<file path="src/rtl/ruta_datos_bus.sv">
// Shared-bus datapath (A, B, C, T, AC) with an add/sub ALU, driven directly by control-unit strobes.
// Optional ALU_SAT_EN: saturating add/subtract instead of wrap-around; carry still reports overflow/borrow.
module ruta_datos_bus #(
    parameter int DATA_W = 8
) (
    input  logic              clk,
    input  logic              reset,
    input  logic              load,
    input  logic [DATA_W-1:0] a_in,
    input  logic [DATA_W-1:0] b_in,
    input  logic [DATA_W-1:0] c_in,
    input  logic              Wa,
    input  logic              Wb,
    input  logic              Wc,
    input  logic              Wt,
    input  logic              Wac,
    input  logic              Ra,
    input  logic              Rb,
    input  logic              Rc,
    input  logic              Rac,
    input  logic              S,
    input  logic              R,
    input  logic              fin,
    output logic [DATA_W-1:0] bus,
    output logic [DATA_W-1:0] a_out,
    output logic [DATA_W-1:0] b_out,
    output logic [DATA_W-1:0] c_out,
    output logic [DATA_W-1:0] result,
    output logic              done,
    output logic              carry,
    output logic              bus_err
);
    logic [DATA_W-1:0] a_q, a_d, b_q, b_d, c_q, c_d, t_q, t_d, ac_q, ac_d, res_q, res_d;
    logic              done_q, done_d, carry_q, carry_d, err_q, err_d;
    logic [2:0]        rd_cnt;
    logic              multi_rd;
    logic [DATA_W:0]   add_full, sub_full;
    logic [DATA_W-1:0] add_res, sub_res;

    assign rd_cnt   = {2'b0, Ra} + {2'b0, Rb} + {2'b0, Rc} + {2'b0, Rac};
    assign multi_rd = (rd_cnt > 3'd1);

    always_comb begin
        bus = '0;
        if (rd_cnt == 3'd1) begin
            if (Ra)       bus = a_q;
            else if (Rb)  bus = b_q;
            else if (Rc)  bus = c_q;
            else          bus = ac_q;
        end
    end

    // MSB of the widened result is the carry-out (add) or borrow (sub).
    assign add_full = {1'b0, t_q} + {1'b0, bus};
    assign sub_full = {1'b0, t_q} - {1'b0, bus};

`ifdef ALU_SAT_EN
    assign add_res = add_full[DATA_W] ? '1 : add_full[DATA_W-1:0];
    assign sub_res = sub_full[DATA_W] ? '0 : sub_full[DATA_W-1:0];
`else
    assign add_res = add_full[DATA_W-1:0];
    assign sub_res = sub_full[DATA_W-1:0];
`endif

    always_comb begin
        a_d     = a_q;
        b_d     = b_q;
        c_d     = c_q;
        t_d     = t_q;
        ac_d    = ac_q;
        res_d   = res_q;
        carry_d = carry_q;
        err_d   = err_q;
        done_d  = 1'b0;
        if (load) begin
            a_d     = a_in;
            b_d     = b_in;
            c_d     = c_in;
            t_d     = '0;
            ac_d    = '0;
            carry_d = 1'b0;
            err_d   = 1'b0;
        end else begin
            if (fin) begin
                res_d  = c_q;
                done_d = 1'b1;
            end
            // A contended bus carries no valid data, so nothing is written from it.
            if (!multi_rd) begin
                if (Wa) a_d = bus;
                if (Wb) b_d = bus;
                if (Wc) c_d = bus;
                if (Wt) t_d = bus;
                if (Wac) begin
                    if (S && !R) begin
                        ac_d    = add_res;
                        carry_d = add_full[DATA_W];
                    end else if (R && !S) begin
                        ac_d    = sub_res;
                        carry_d = sub_full[DATA_W];
                    end else if (!S && !R) begin
                        ac_d    = bus;
                    end
                end
            end
            err_d = err_q | multi_rd | (Wac & S & R);
        end
    end

    always_ff @(posedge clk) begin
        if (reset) begin
            a_q     <= '0;
            b_q     <= '0;
            c_q     <= '0;
            t_q     <= '0;
            ac_q    <= '0;
            res_q   <= '0;
            done_q  <= 1'b0;
            carry_q <= 1'b0;
            err_q   <= 1'b0;
        end else begin
            a_q     <= a_d;
            b_q     <= b_d;
            c_q     <= c_d;
            t_q     <= t_d;
            ac_q    <= ac_d;
            res_q   <= res_d;
            done_q  <= done_d;
            carry_q <= carry_d;
            err_q   <= err_d;
        end
    end

    assign a_out   = a_q;
    assign b_out   = b_q;
    assign c_out   = c_q;
    assign result  = res_q;
    assign done    = done_q;
    assign carry   = carry_q;
    assign bus_err = err_q;
endmodule

</file>
<file path="config.mk">
export PLATFORM = asap7
export DESIGN_NAME = ruta_datos_bus
export DESIGN_NICKNAME = d
export VERILOG_FILES = /design/src/rtl/ruta_datos_bus.sv
export SDC_FILE = /design/constraint.sdc
export NUM_CORES = 1
export LEC_CHECK = 0
export BUFFER_PORTS_ARGS = -buffer_cell BUFx2_ASAP7_75t_R
export CORE_MARGIN = 2
export CORE_UTILIZATION = 40
export CORNER = BC
export DETAILED_ROUTE_END_ITERATION = 10
export GPL_TIMING_DRIVEN = 1
export PLACE_DENSITY = 0.68
export SYNTH_ARGS = -nofsm -noshare
export SYNTH_HDL_FRONTEND = slang
export SYNTH_SLANG_ARGS = --single-unit
</file>
<file path="constraint.sdc">
# times in ps, capacitances in fF
create_clock -name clk -period 510 [get_ports clk]
set_input_delay 51 -clock clk [delete_from_list [all_inputs] [get_ports clk]]
set_output_delay 51 -clock clk [all_outputs]
set_load 1 [all_outputs]
</file>
# [Yosys cells after proc, flatten, opt, wreduce, memory -nomap -nowiden]
# Cells that the tools add are included.
[totals] inputBits=39 mem_count=0 ff_bits=51 ram_bits=0 wordCells=60 romBits=0 latchBits=0 out_inout_bits=43
[classes] n_lt_le_gt_ge=1 div_mod_pow=0 bitwise=6 n_mul=0 add_sub_neg=5 n_shift=0 mux=19 n_eq_ne=2 n_reduce_logical=18
[ops] cell="8-bit two-way mux" n=16
[ops] cell="2-bit AND reduction" n=5
[ops] cell="8-bit by 8-bit adder with 9-bit output" n=1
[ops] cell="8-bit by 8-bit subtractor with 9-bit output" n=1
[ops] cell="2-bit nonzero test" n=4
[ops] cell="3-bit AND reduction" n=2
[ops] cell="2-bit by 1-bit adder with 3-bit output" n=1
[ops] cell="3-bit by 1-bit adder with 3-bit output" n=1
[ops] cell="3-bit by 1-bit equality test with 1-bit output, second input constant" n=1
[ops] cell="3-bit by 1-bit > comparator with 1-bit output, second input constant" n=1
[ops] cell="1-bit logical AND" n=3
[ops] cell="1-bit two-way mux" n=3
[ops] cell="3-bit nonzero test" n=1
[ops] cell="1-bit by 1-bit adder with 2-bit output" n=1
[ops] cell="1-bit AND" n=2
[ops] cell="1-bit logical NOT" n=2
[ops] cell="2-bit inequality test, second input constant" n=1
[ops] cell="1-bit NOT" n=2
[ops] cell="1-bit bitwise OR" n=2
[ops] cell="2-bit OR reduction" n=1

# [Longest topological paths before layout]
# Gate-level depths: netlist of the first run.
[depth] ltp_word=8 mapped_depth=18 ltp_nobuf=17

# [Least setup slack after synthesis of the first run]
# Ideal clock, no wire load.
[synth_path] kind="input port to flip-flop" start="input Ra" end="register ac_q[7]" slack_ps=69.2 required_ps=497.0 n_path_buf=1 cell_stages=18 setup_ps=13.0 arrival_time_ps=427.8 path_cell_list="BUFx3 > INVx2 > FAx1 > XNOR2x1 > OR3x1 > AO21x1 > INVx2 > AO32x1 > MAJx2 > OAI21x1 > MAJx2 > MAJx2 > FAx1 > INVx1 > OR3x1 > OA211x2 > NOR2x1 > AOI221x1"
[synth_via] elab_chain_cells=8 elab_cells_between_ends=14
[synth_rtl] element="from (decl)" line_no="17" rtl="input logic Ra,"
[synth_rtl] element="1-bit by 1-bit adder with 2-bit output" line_no="40" rtl="assign rd_cnt = {2'b0, Ra} + {2'b0, Rb} + {2'b0, Rc} + {2'b0, Rac};"
[synth_rtl] element="2-bit by 1-bit adder with 3-bit output" line_no="40"
[synth_rtl] element="3-bit by 1-bit adder with 3-bit output" line_no="40"
[synth_rtl] element="3-bit by 1-bit equality test with 1-bit output" line_no="45" rtl="if (rd_cnt == 3'd1) begin"
[synth_rtl] element="8-bit two-way mux (*)" line_no="45"
[synth_rtl] element="via bus[1]" line_no="24" rtl="output logic [DATA_W-1:0] bus,"
[synth_rtl] element="8-bit by 8-bit subtractor with 9-bit output" line_no="55" rtl="assign sub_full = {1'b0, t_q} - {1'b0, bus};"
[synth_rtl] element="8-bit two-way mux" line_no="98" rtl="end else if (R && !S) begin"
[synth_rtl] element="8-bit two-way mux (*)" line_no="95" rtl="if (S && !R) begin"
[synth_rtl] element="to (signal assigned)" line_no="116" rtl="ac_q <= '0;"
[synth_rtl] element="to (signal assigned)" line_no="126" rtl="ac_q <= ac_d;"
[synth_rtl] element="to (decl)" line_no="33" rtl="logic [DATA_W-1:0] a_q, a_d, b_q, b_d, c_q, c_d, t_q, t_d, ac_q, ac_d, res_q, res_d;"
# Mark *: on every way through the listed nets, which the timed path passes. The rest lies on a longest branch. The select of a mux whose other input is x is not followed.
# A chain may end at the register's enable or synchronous reset.

# [Final worst setup path of the first run]
[layout_path] start="input Ra" end="register ac_q[7]"
[layout_via] elab_chain_cells=8 elab_cells_between_ends=14
[layout_rtl] element="1-bit by 1-bit adder with 2-bit output" line_no="40"
[layout_rtl] element="2-bit by 1-bit adder with 3-bit output" line_no="40"
[layout_rtl] element="3-bit by 1-bit adder with 3-bit output" line_no="40"
[layout_rtl] element="3-bit by 1-bit equality test with 1-bit output" line_no="45"
[layout_rtl] element="8-bit two-way mux" line_no="45"
[layout_rtl] element="8-bit by 8-bit subtractor with 9-bit output / 8-bit two-way mux (equally long branches)" line_no="55, 101"
[layout_rtl] element="8-bit two-way mux" line_no="98"
[layout_rtl] element="8-bit two-way mux" line_no="95"
# Parallel ways exist; a longest one is shown, timed or not. The select of a mux whose other input is x is not followed.

==> results of run 1 <==
-- power by group through the flow --
stage / Clock, µW / Sequential (µW) / Combinational, µW
4_1_cts: 85.0 / 166 / 150
6_report: 83.5 / 167 / 150
5_1_grt: 88.8 / 167 / 156
3_5_place_dp: 0 / 172 / 150
3_3_place_gp: 0 / 172 / 149
2_1_floorplan: 0 / 170 / 126
-- flip-flops by register name, summed over array words and instances, names as in the netlist --
name / cells
a_out: 8
ac_q: 8
b_out: 8
c_out: 8
result: 8
t_q: 8
bus_err: 1
carry: 1
done: 1
-- cells in the final DEF (no fill, tap or decap), types with 3 or more instances in the layout --
cell / instances
OAI21x1: 6
FAx1: 4
AOI21x1: 6
OA211x2: 56
OR2x2: 3
AOI221x1: 3
NOR2x1: 6
AO32x1: 3
AO211x2: 4
AND2x2: 40
NAND2x1: 28
AO221x1: 8
MAJx2: 9
BUFx2: 82
XNOR2x2: 14
OR3x1: 9
DFFHQNx1: 51
INVx2: 5
BUFx3: 7
AO21x1: 82
BUFx4: 5
AO22x1: 3
AOI211x1: 5
INVx1: 60
OA21x2: 4
AND3x1: 9
-- stage by stage --
stage          setup slack [ps]  hold slack (ps)  util (%)  total power (µW)
4_1_cts                    84.7             18.0      46.0               401
3_3_place_gp               44.1             42.6      45.3               321
3_5_place_dp               30.8             42.0      45.3               322
5_1_grt                    70.0             18.0      46.0               412
2_1_floorplan              69.2             40.5         -               296
6_report                   81.2             19.1      46.0               400
-- final cells by class --
type,count,area [µm²]
Timing Repair Buffer,89,6.66
Fill cell,743,73.4
Inverter,66,3.00
Clock inverter,2,0.394
Clock buffer,6,0.583
Multi-Input combinational cell,316,34.6
Sequential cell,51,14.9
Tap cell,86,2.51
-- routing by layer --
metal | vias up | track usage (%) | part of all wire (%)
M1 | 1738 | - | -
M6 | 2 | 0 | 0
M2 | 2430 | 15.3 | 37
M3 | 335 | 13.2 | 46
M7 | - | 0 | 0
M5 | 2 | 2.84 | 5.3
M4 | 59 | 3.00 | 12
-- worst min-delay path by stage --
stage                       start  endpoint  slack, ps
after floorplan           ac_q[5]   ac_q[5]         41
after global placement      carry     carry         43
after detailed placement    carry     carry         42
after CTS                   reset  c_out[6]         18
after global routing        reset  b_out[6]         18
final                       reset  a_out[6]         19
-- kinds of logic after synthesis --
logic type	count (synthesis)
flip-flops	51
buffers and inverters	105
XOR/XNOR	17
adder cells (fa/ha/maj)	13
AO/OA/AOI/OAI	185
AND/OR/NAND/NOR	101
==> results by group, run 1 <==
Synthesis
  • Count leader, synth: AO21x1
  • #FFs+latches synth: 51
  • Netlist cell types: 39
  • Synth warn: 1
  • Simple-Gate Fraction of Synth Area: around 16%
  • Adder and majority cell fraction of the synthesized area: under 10%
  • Leading area contributor after synthesis: DFFHQNx1
  • Synth Area per Inst: ~0.12 µm²
  • XOR/XNOR Fraction of Synth Area: 4.95%
  • Primary FF master, synth: DFFHQNx1
  • Largest family of logic cells by synthesized area: compound AO/OA/AOI/OAI gates
  • Gate Count Post-Synth: roughly 470
  • Synth top area cells: DFFHQNx1 27%, AO21x1 13%, OA211x2 12%
  • Syn_nets: slightly above 500
  • Synth top area share: 26.7%
  • Synth async-reset ratio: 0%
  • Sequential-to-total area share from yosys stat: a little over a quarter
  • Post-synthesis compound-gate area fraction: 37.3%
  • Most frequent cells after synthesis: 82 x AO21x1, 60 x INVx1, 56 x OA211x2, 51 x DFFHQNx1, 40 x AND2x2
  • Mapped Area: about 56 µm²

Clocking
  • H-tree depth reported by CTS: 2
  • Maximum clock path buffer count: 2
  • Worst-Skew Late Latency: roughly 46 ps
  • Hold-fix buffers, CTS: 0
  • Clk sinks: 51
  • Reg clk slew, reported paths: around 22 ps
  • Number of gates resized after cts: 0
  • CTS root buf: BUFx4
  • Setup Buffers After CTS: 0
  • Clock buffer count from CTS: 5
  • CTS tree: built

Setup path
  • Critical R2R Launch: c_out[0]
  • Setup crit end kind: flop
  • Slowest cell on crit path: FAx1
  • Reg2Reg Capture Point: ac_q[7]
  • Worst reg2reg path depth: 14
  • CP dominant cell by count: MAJx2
  • CP bufs+invs: 3
  • Slowest stage delay, CP: roughly 82 ps
  • Setup slack, reg-to-reg: 176 ps
  • Total stage count of the critical path: 17
  • Critical Path AT: approximately 470 ps
  • Kind of critical path: input port to flop
  • CP startpoint: Ra
  • Critical path, cell by cell: BUFx2, INVx2, FAx1, XNOR2x1, NOR2x1, OA211x2, AO32x1, MAJx2, OAI21x1, MAJx2, MAJx2, FAx1, INVx1, OR3x1, OA211x2, NOR2x1, AOI221x1
  • CP endpoint: ac_q[7]
  • CP required: ~550 ps
  • Startpoint types: input port
  • CP delay by family, top: adder cells
  • CP max FO: 8

Timing
  • Final Hold Viols: 0
  • Clock Skews: around 3.3 ps
  • Fin Setup TNS: 0 ps
  • Fmax: 2.33 GHz
  • Minimum clock period: 429 ps
  • Least-Margin Pin Slew: around 140 ps
  • RSZ-0062 raised after global routing: no
  • Pins Over Slew Limit: 0
  • Endpoints failing setup: 0
  • Worst relative slew slack: 55.0%
  • Fin crit share: a little over four fifths

Status
  • Outcome: completed

Global route
  • Vias in the first global route: around 4100
  • First-pass GRT wire length: between 2000 and 2500 µm
  • GRT overflow: 0
  • Gr usage total: 7.01%
  • Largest net degree at the start of global routing: 35

Hold path
  • Worst hold stages: 2
  • Worst hold path type: input port to flop

Pwr
  • Register share of total power: between 40% and 50%
  • Clock power frac: a little over a fifth
  • Logic pwr share: around 38%
  • Net switching fraction of the power: between 30% and 40%
  • Internal Power: ~270 µW
  • Sw power: between 100 and 150 µW
  • Power Dens Cells: 6390 nW/µm²
  • IR drop worst, VDD: roughly 0.0017 V
  • Leak Pwr: between 0.03 and 0.04 µW

Placed design
  • Placed Cells: ~610
  • RePlAce Congestion: 0.597
  • Post-DP HPWL: roughly 1200 µm
  • Placed cell areas: around 62 µm²
  • Buffers on Ports: between 80 and 90

Drt
  • M2 Wirelength: approximately 540 µm
  • Via count: approximately 4600
  • Drt drc: 0
  • Drt first pass iters: 4
  • Vias per cell: about 7.4
  • DR WL M3: roughly 680 µm
  • Initial DRC count: ~110
  • Final WL: 1470 µm
  • Antenna Violating Nets Remaining: 0
  • M4 WL: ~170 µm
  • Post-DR wirelength/cell: 2.39 µm

Die
  • Starting Density: about 41%
  • Width of the die: roughly 16 µm
  • Die area: 250 µm²
  • Chip height: between 15 and 20 µm
  • Core area: roughly 140 µm²
  • I/O Pins: between 80 and 90
  • # rows: 43

Finish
  • Layout Nets: approximately 570
  • Share of cells above drive strength 1: between 40% and 50%
  • Antenna Cells: 0
  • Fin cells: around 620
  • Area grow syn2layout: 12.4%
  • Cell area after layout: 62.6 µm²

Run
  • Max-cap violations: 0
Power figures use the tool's default switching activity.
==> inputs of run 2 (changes only) <==
clock period = 400 ps   (was 510 ps; I/O delays follow)
==> run 2 against run 1 <==
Against the previous run:
- first-iteration DRC count rose by 73%
- combinational power rose by 33%
- clock power rose by 52%
- global-route usage rose by 0.090 points
- die area did not move
- sequential share of layout area fell by 0.58 points
- power rose by 35%
- final area rose by 2.5%
- register-to-register slack got worse by 97 ps
- sequential cell count did not move
- sequential power rose by 27%
- clock skew rose by 0.50 ps
==> results by group, run 2 (synthesis results as in run 1) <==
Setup path
  • CP delay by family, top: adder cells
  • Critical Path AT: slightly below 400 ps
  • CP bufs+invs: 4
  • CP max FO: 5
  • CP dominant cell by count: MAJx2
  • Slowest stage delay, CP: ~44 ps
  • Critical path, cell by cell: BUFx2, INVx1, FAx1, XNOR2x2, OR3x1, AO21x1, INVx2, AO32x1, MAJx2, OAI21x1, MAJx2, MAJx2, FAx1, INVx1, OR3x1, OA211x2, NOR2x1, AOI221x1
  • Startpoint types: input port
  • CP required: about 430 ps
  • Setup crit end kind: flop
  • Slowest cell on crit path: FAx1
  • Kind of critical path: input port to flop

Drt
  • Drt first pass iters: 4
  • Antenna Violating Nets Remaining: 0
  • DR WL M3: 706 µm
  • Via count: around 4600
  • M2 Wirelength: between 500 and 600 µm
  • Max Used Layer: M5
  • Drt drc: 0
  • M4 WL: roughly 150 µm
  • Vias per cell: roughly 7.4
  • Final WL: about 1500 µm
  • Post-DR wirelength/cell: around 2.3 µm
  • Initial DRC count: approximately 200

Placed design
  • RePlAce Congestion: ~0.60
  • Post-DP HPWL: ~1100 µm
  • Placed Cells: a little over 600
  • Buffers on Ports: 81

Finish
  • Antenna Cells: 0
  • Multi-input gate area: roughly 35 µm²
  • Layout filler cell count: around 740
  • Layout Nets: 587
  • Commonest cells after routing, fill and taps aside: 82 x AO21x1, 81 x BUFx2, 59 x INVx1
  • FF/Latch Area: between 10 and 15 µm²
  • Area grow syn2layout: 15.2%
  • Fin cells: roughly 630
  • Share of cells above drive strength 1: 47.2%
  • Final design utilization: 47.2%
  • Most common cell after layout, fill and taps aside: AO21x1

Die
  • # rows: 43
  • Width of the die: about 16 µm
  • I/O Pins: approximately 80
  • Die area: 250 µm²
  • Core area: 136 µm²
  • Chip height: 15.8 µm
  • Starting Density: roughly 41%

Global route
  • GRT overflow: 0
  • Largest net degree at the start of global routing: 35
  • Vias in the first global route: between 4000 and 5000
  • First-pass GRT wire length: ~2200 µm
  • Gr usage total: under 10%

Pwr
  • IR drop worst, VDD: around 0.0023 V
  • Power Dens Cells: 8400 nW/µm²
  • Leak Pwr: about 0.042 µW
  • Power Total: between 500 and 600 µW

Timing
  • Pins Over Slew Limit: 0
  • Fmax: 2.82 GHz
  • Worst relative slew slack: 53.8%
  • Minimum clock period: 355 ps
  • Endpoints failing setup: 0
  • Clock Skews: roughly 3.8 ps
  • RSZ-0062 raised after global routing: no
  • Fin crit share: about nine tenths
  • Final Hold Viols: 0
  • Least-Margin Pin Slew: between 100 and 150 ps

Clocking
  • Number of gates resized after cts: 0
  • H-tree depth reported by CTS: 2
  • Maximum clock path buffer count: 2
  • CTS root buf: BUFx4
  • Setup Buffers After CTS: 0
  • CTS tree: built
  • Clock buffer count from CTS: 5
  • Worst-Skew Late Latency: roughly 48 ps
  • Reg clk slew, reported paths: 25 ps
  • Clk sinks: slightly above 50
  • Hold-fix buffers, CTS: 0

Hold path
  • Worst hold path type: input port to flop

Status
  • Outcome: completed

Run
  • Max-cap violations: 0
run 2: routing by layer:
metal,vias to the layer above,GRT usage [%]
M7,-,0
M6,0,0
M5,0,2.57
M4,76,2.49
M3,332,14.4
M2,2468,15.0
M1,1769,-
run 2: where the power goes:
group	internal, µW	total, µW	switching (µW)
logic	106	200	94.0
registers	204	212	7.85
clock network	51.9	127	74.7
run 2: final cells by class:
| class | count | area share [%] |
|---|---|---|
| clock buffer | 6 | 1.16 |
| clock inverter | 2 | 0.659 |
| inverter | 66 | 4.79 |
| multi-input combinational | 316 | 53.9 |
| sequential | 51 | 23.2 |
| tap | 86 | 3.91 |
| timing repair buffer | 104 | 12.4 |
run 2: through the flow:
step / hold WS (ps) / setup slack, ps / TNS, ps / instance area [µm²]
5_1_grt: 6.91 / 29.6 / 0 / 64.2
3_3_place_gp: 42.6 / -1.37 / -1.37 / 63.0
3_5_place_dp: 43.1 / -6.34 / -6.34 / 63.0
2_1_floorplan: 40.5 / -10.0 / -10.0 / 56.0
4_1_cts: 6.91 / 47.7 / 0 / 64.2
6_report: 7.03 / 45.0 / 0 / 64.2
run 2: path summary, 6_finish.rpt:
kind / depth (start not counted) / slack [ps] / end / start
worst max-delay path: 18 / 45 / ac_q[7] / Rac
worst min-delay path: 2 / 7 / b_out[6] / reset
worst max register to register: 14 / 79 / ac_q[7] / c_out[0]
worst min register to register: 1 / 43 / carry / carry
==> inputs of run 3 (changes only) <==
ABC_AREA = 1   (was not set)
clock period = 360 ps   (was 400 ps; I/O delays follow)
==> run 3 against run 2 <==
Against the previous run:
- sequential share of layout area fell by 0.53 points
- clock power rose by 23%
- power rose by 16%
- die area barely moved
- sequential cell count did not move
- synthesized area barely moved
- largest power group unchanged
- sequential power rose by 14%
- count of clock-buffer cells in the layout rose by 1
==> results by group, run 3 <==
Status
  • Outcome: completed

Placed design
  • RePlAce Congestion: around 0.57
  • Post-DP HPWL: between 1000 and 1500 µm
  • Placed cell areas: 64.5 µm²
  • Buffers on Ports: slightly above 80

Pwr
  • Power Dens Cells: 9510 nW/µm²
  • IR drop worst, VDD: 0.00346 V
  • Leak Pwr: 0.0411 µW
  • Logic pwr share: 36.4%
  • Power Total: approximately 620 µW
  • Internal Power: 410 µW
  • Sw power: about 210 µW
  • Clock power frac: 25.0%
  • Net switching fraction of the power: between 30% and 40%
  • Register share of total power: about 39%

Synthesis
  • Netlist cell types: 28
  • Synth warn: 1
  • Primary FF master, synth: DFFHQNx1
  • Syn_nets: around 540
  • #FFs+latches synth: 51
  • Synth async-reset ratio: 0%
  • Most frequent cells after synthesis: 93 x INVx1, 76 x OA21x2, 55 x NAND2x1, 51 x DFFHQNx1, 44 x AO21x1
  • Synth top area share: 26.7%
  • Leading area contributor after synthesis: DFFHQNx1
  • Synth top area cells: DFFHQNx1 27%, OA21x2 14%, NAND2x1 8.6%
  • Mapped Area: approximately 56 µm²
  • Synth Area per Inst: between 0.1 and 0.15 µm²
  • Count leader, synth: INVx1
  • Gate Count Post-Synth: between 400 and 500
  • Sequential-to-total area share from yosys stat: 26.7%

Clocking
  • Clk sinks: 51
  • CTS root buf: BUFx4
  • H-tree depth reported by CTS: 2
  • Clock buffer count from CTS: 5
  • Number of gates resized after cts: 0
  • Hold-fix buffers, CTS: 1
  • Reg clk slew, reported paths: between 20 and 25 ps
  • Worst-Skew Late Latency: roughly 46 ps
  • Setup Buffers After CTS: 0
  • CTS tree: built
  • Maximum clock path buffer count: 2

Global route
  • Gr usage total: under 10%
  • First-pass GRT wire length: approximately 2200 µm
  • GRT overflow: 0
  • Vias in the first global route: around 4500
  • Largest net degree at the start of global routing: 33

Drt
  • Via count: between 4000 and 5000
  • M4 WL: between 100 and 150 µm
  • Final WL: approximately 1400 µm
  • M2 Wirelength: about 490 µm
  • DR WL M3: slightly below 700 µm
  • Post-DR wirelength/cell: roughly 2.1 µm
  • Vias per cell: 6.64
  • Antenna Violating Nets Remaining: 0
  • Drt first pass iters: 2
  • Drt drc: 0
  • Initial DRC count: 84

Setup path
  • Critical Path AT: 345 ps
  • CP startpoint: Ra
  • Setup slack, reg-to-reg: ~85 ps
  • Kind of critical path: input port to flop
  • Startpoint types: input port
  • CP max FO: 4
  • CP required: roughly 400 ps
  • Critical R2R Launch: c_out[1]
  • Setup crit end kind: flop

Timing
  • RSZ-0062 raised after global routing: no
  • Endpoints failing setup: 0
  • Fin crit share: a little under nine tenths
  • Worst relative slew slack: between 50% and 60%
  • Fmax: ~3.2 GHz
  • Final Hold Viols: 0
  • WHS: about 10 ps
  • Least-Margin Pin Slew: 151 ps
  • Fin Setup TNS: 0 ps
  • Clock Skews: around 3.3 ps
  • Pins Over Slew Limit: 0
  • Minimum clock period: ~300 ps

Die
  • Starting Density: roughly 41%
  • Core area: 136 µm²
  • Width of the die: around 16 µm
  • Chip height: 15.8 µm
  • Die area: about 250 µm²
  • # rows: between 40 and 50
  • I/O Pins: roughly 80

Finish
  • Most common cell after layout, fill and taps aside: INVx1
  • Cell area after layout: 65.7 µm²
  • Antenna Cells: 0
  • Layout Nets: between 600 and 700
  • Area grow syn2layout: 17.9%
  • Share of cells above drive strength 1: roughly 40%
  • FF/Latch Area: approximately 15 µm²
  • Multi-input gate area: roughly 35 µm²
  • Commonest cells after routing, fill and taps aside: 92 x INVx1, 83 x BUFx2, 76 x OA21x2
  • Layout filler cell count: 768

Hold path
  • Hold Crit Start: reset
  • Worst hold path type: input port to flop

Run
  • Max-cap violations: 0
run 3: power groups by stage:
stage | Combinational, µW | Clock, µW | Sequential, µW
after floorplan | 179 | 0 | 247
after global placement | 226 | 0 | 249
after detailed placement | 227 | 0 | 249
after CTS | 228 | 158 | 241
after global routing | 239 | 164 | 242
final | 227 | 156 | 241
run 3: routing by layer:
metal	vias to the layer above	global-route usage, %	part of all wire, %
M1	1783	-	-
M5	0	3.46	7.3
M4	68	2.02	9.2
M6	0	0	0
M2	2410	14.2	35
M3	243	14.5	49
M7	-	0	0
run 3: layout make-up:
| class | count | area share (%) |
|---|---|---|
| Multi-Input combinational cell | 331 | 52.7 |
| Sequential cell | 51 | 22.6 |
| Clock inverter | 1 | 0.178 |
| Inverter | 102 | 7.42 |
| Tap cell | 86 | 3.82 |
| Clock buffer | 7 | 1.55 |
| Timing Repair Buffer | 100 | 11.7 |
run 3: through the flow:
step                cells  setup slack (ps)  util [%]
global placement      669              8.68      47.4
finish                678              51.7      48.3
detailed placement    669              3.57      47.4
CTS                   678              55.4      48.3
floorplan             499            -0.184         -
global route          678              37.5      48.3
run 3: logic make-up (layout without fill, tap and decap cells):
group / after synthesis / in the layout / synth area share [%]
AOI/OAI and AO/OA: 198 / 198 / 37.6
adders and majority gates: 5 / 5 / 1.70
and+or+nand+nor: 122 / 122 / 21.1
DFF: 51 / 51 / 26.7
xor gates and xnor gates: 6 / 6 / 1.73
buffers and inverters: 117 / 210 / 11.2
run 3: path summary, 6_finish.rpt:
path / end / depth (start not counted)
worst max-delay path: ac_q[7] / 20
worst min-delay path: done / 3
worst max register to register: ac_q[7] / 16
worst min register to register: carry / 3
run 3: worst max-delay path, stage by stage:
cell and delay [ps]:
BUFx2 18, INVx8 7, FAx1 44, INVx1 19, NAND2x2 11, NAND2x2 13, AOI21x1 16, INVx2 12
OAI21x1 13, NAND2x2 21, INVx4 7, NOR2x1 7, INVx1 7, OAI21x1 10, AO21x1 16, AND2x2 17
FAx1 29, OA21x2 21, OA21x2 13, AOI21x1 8
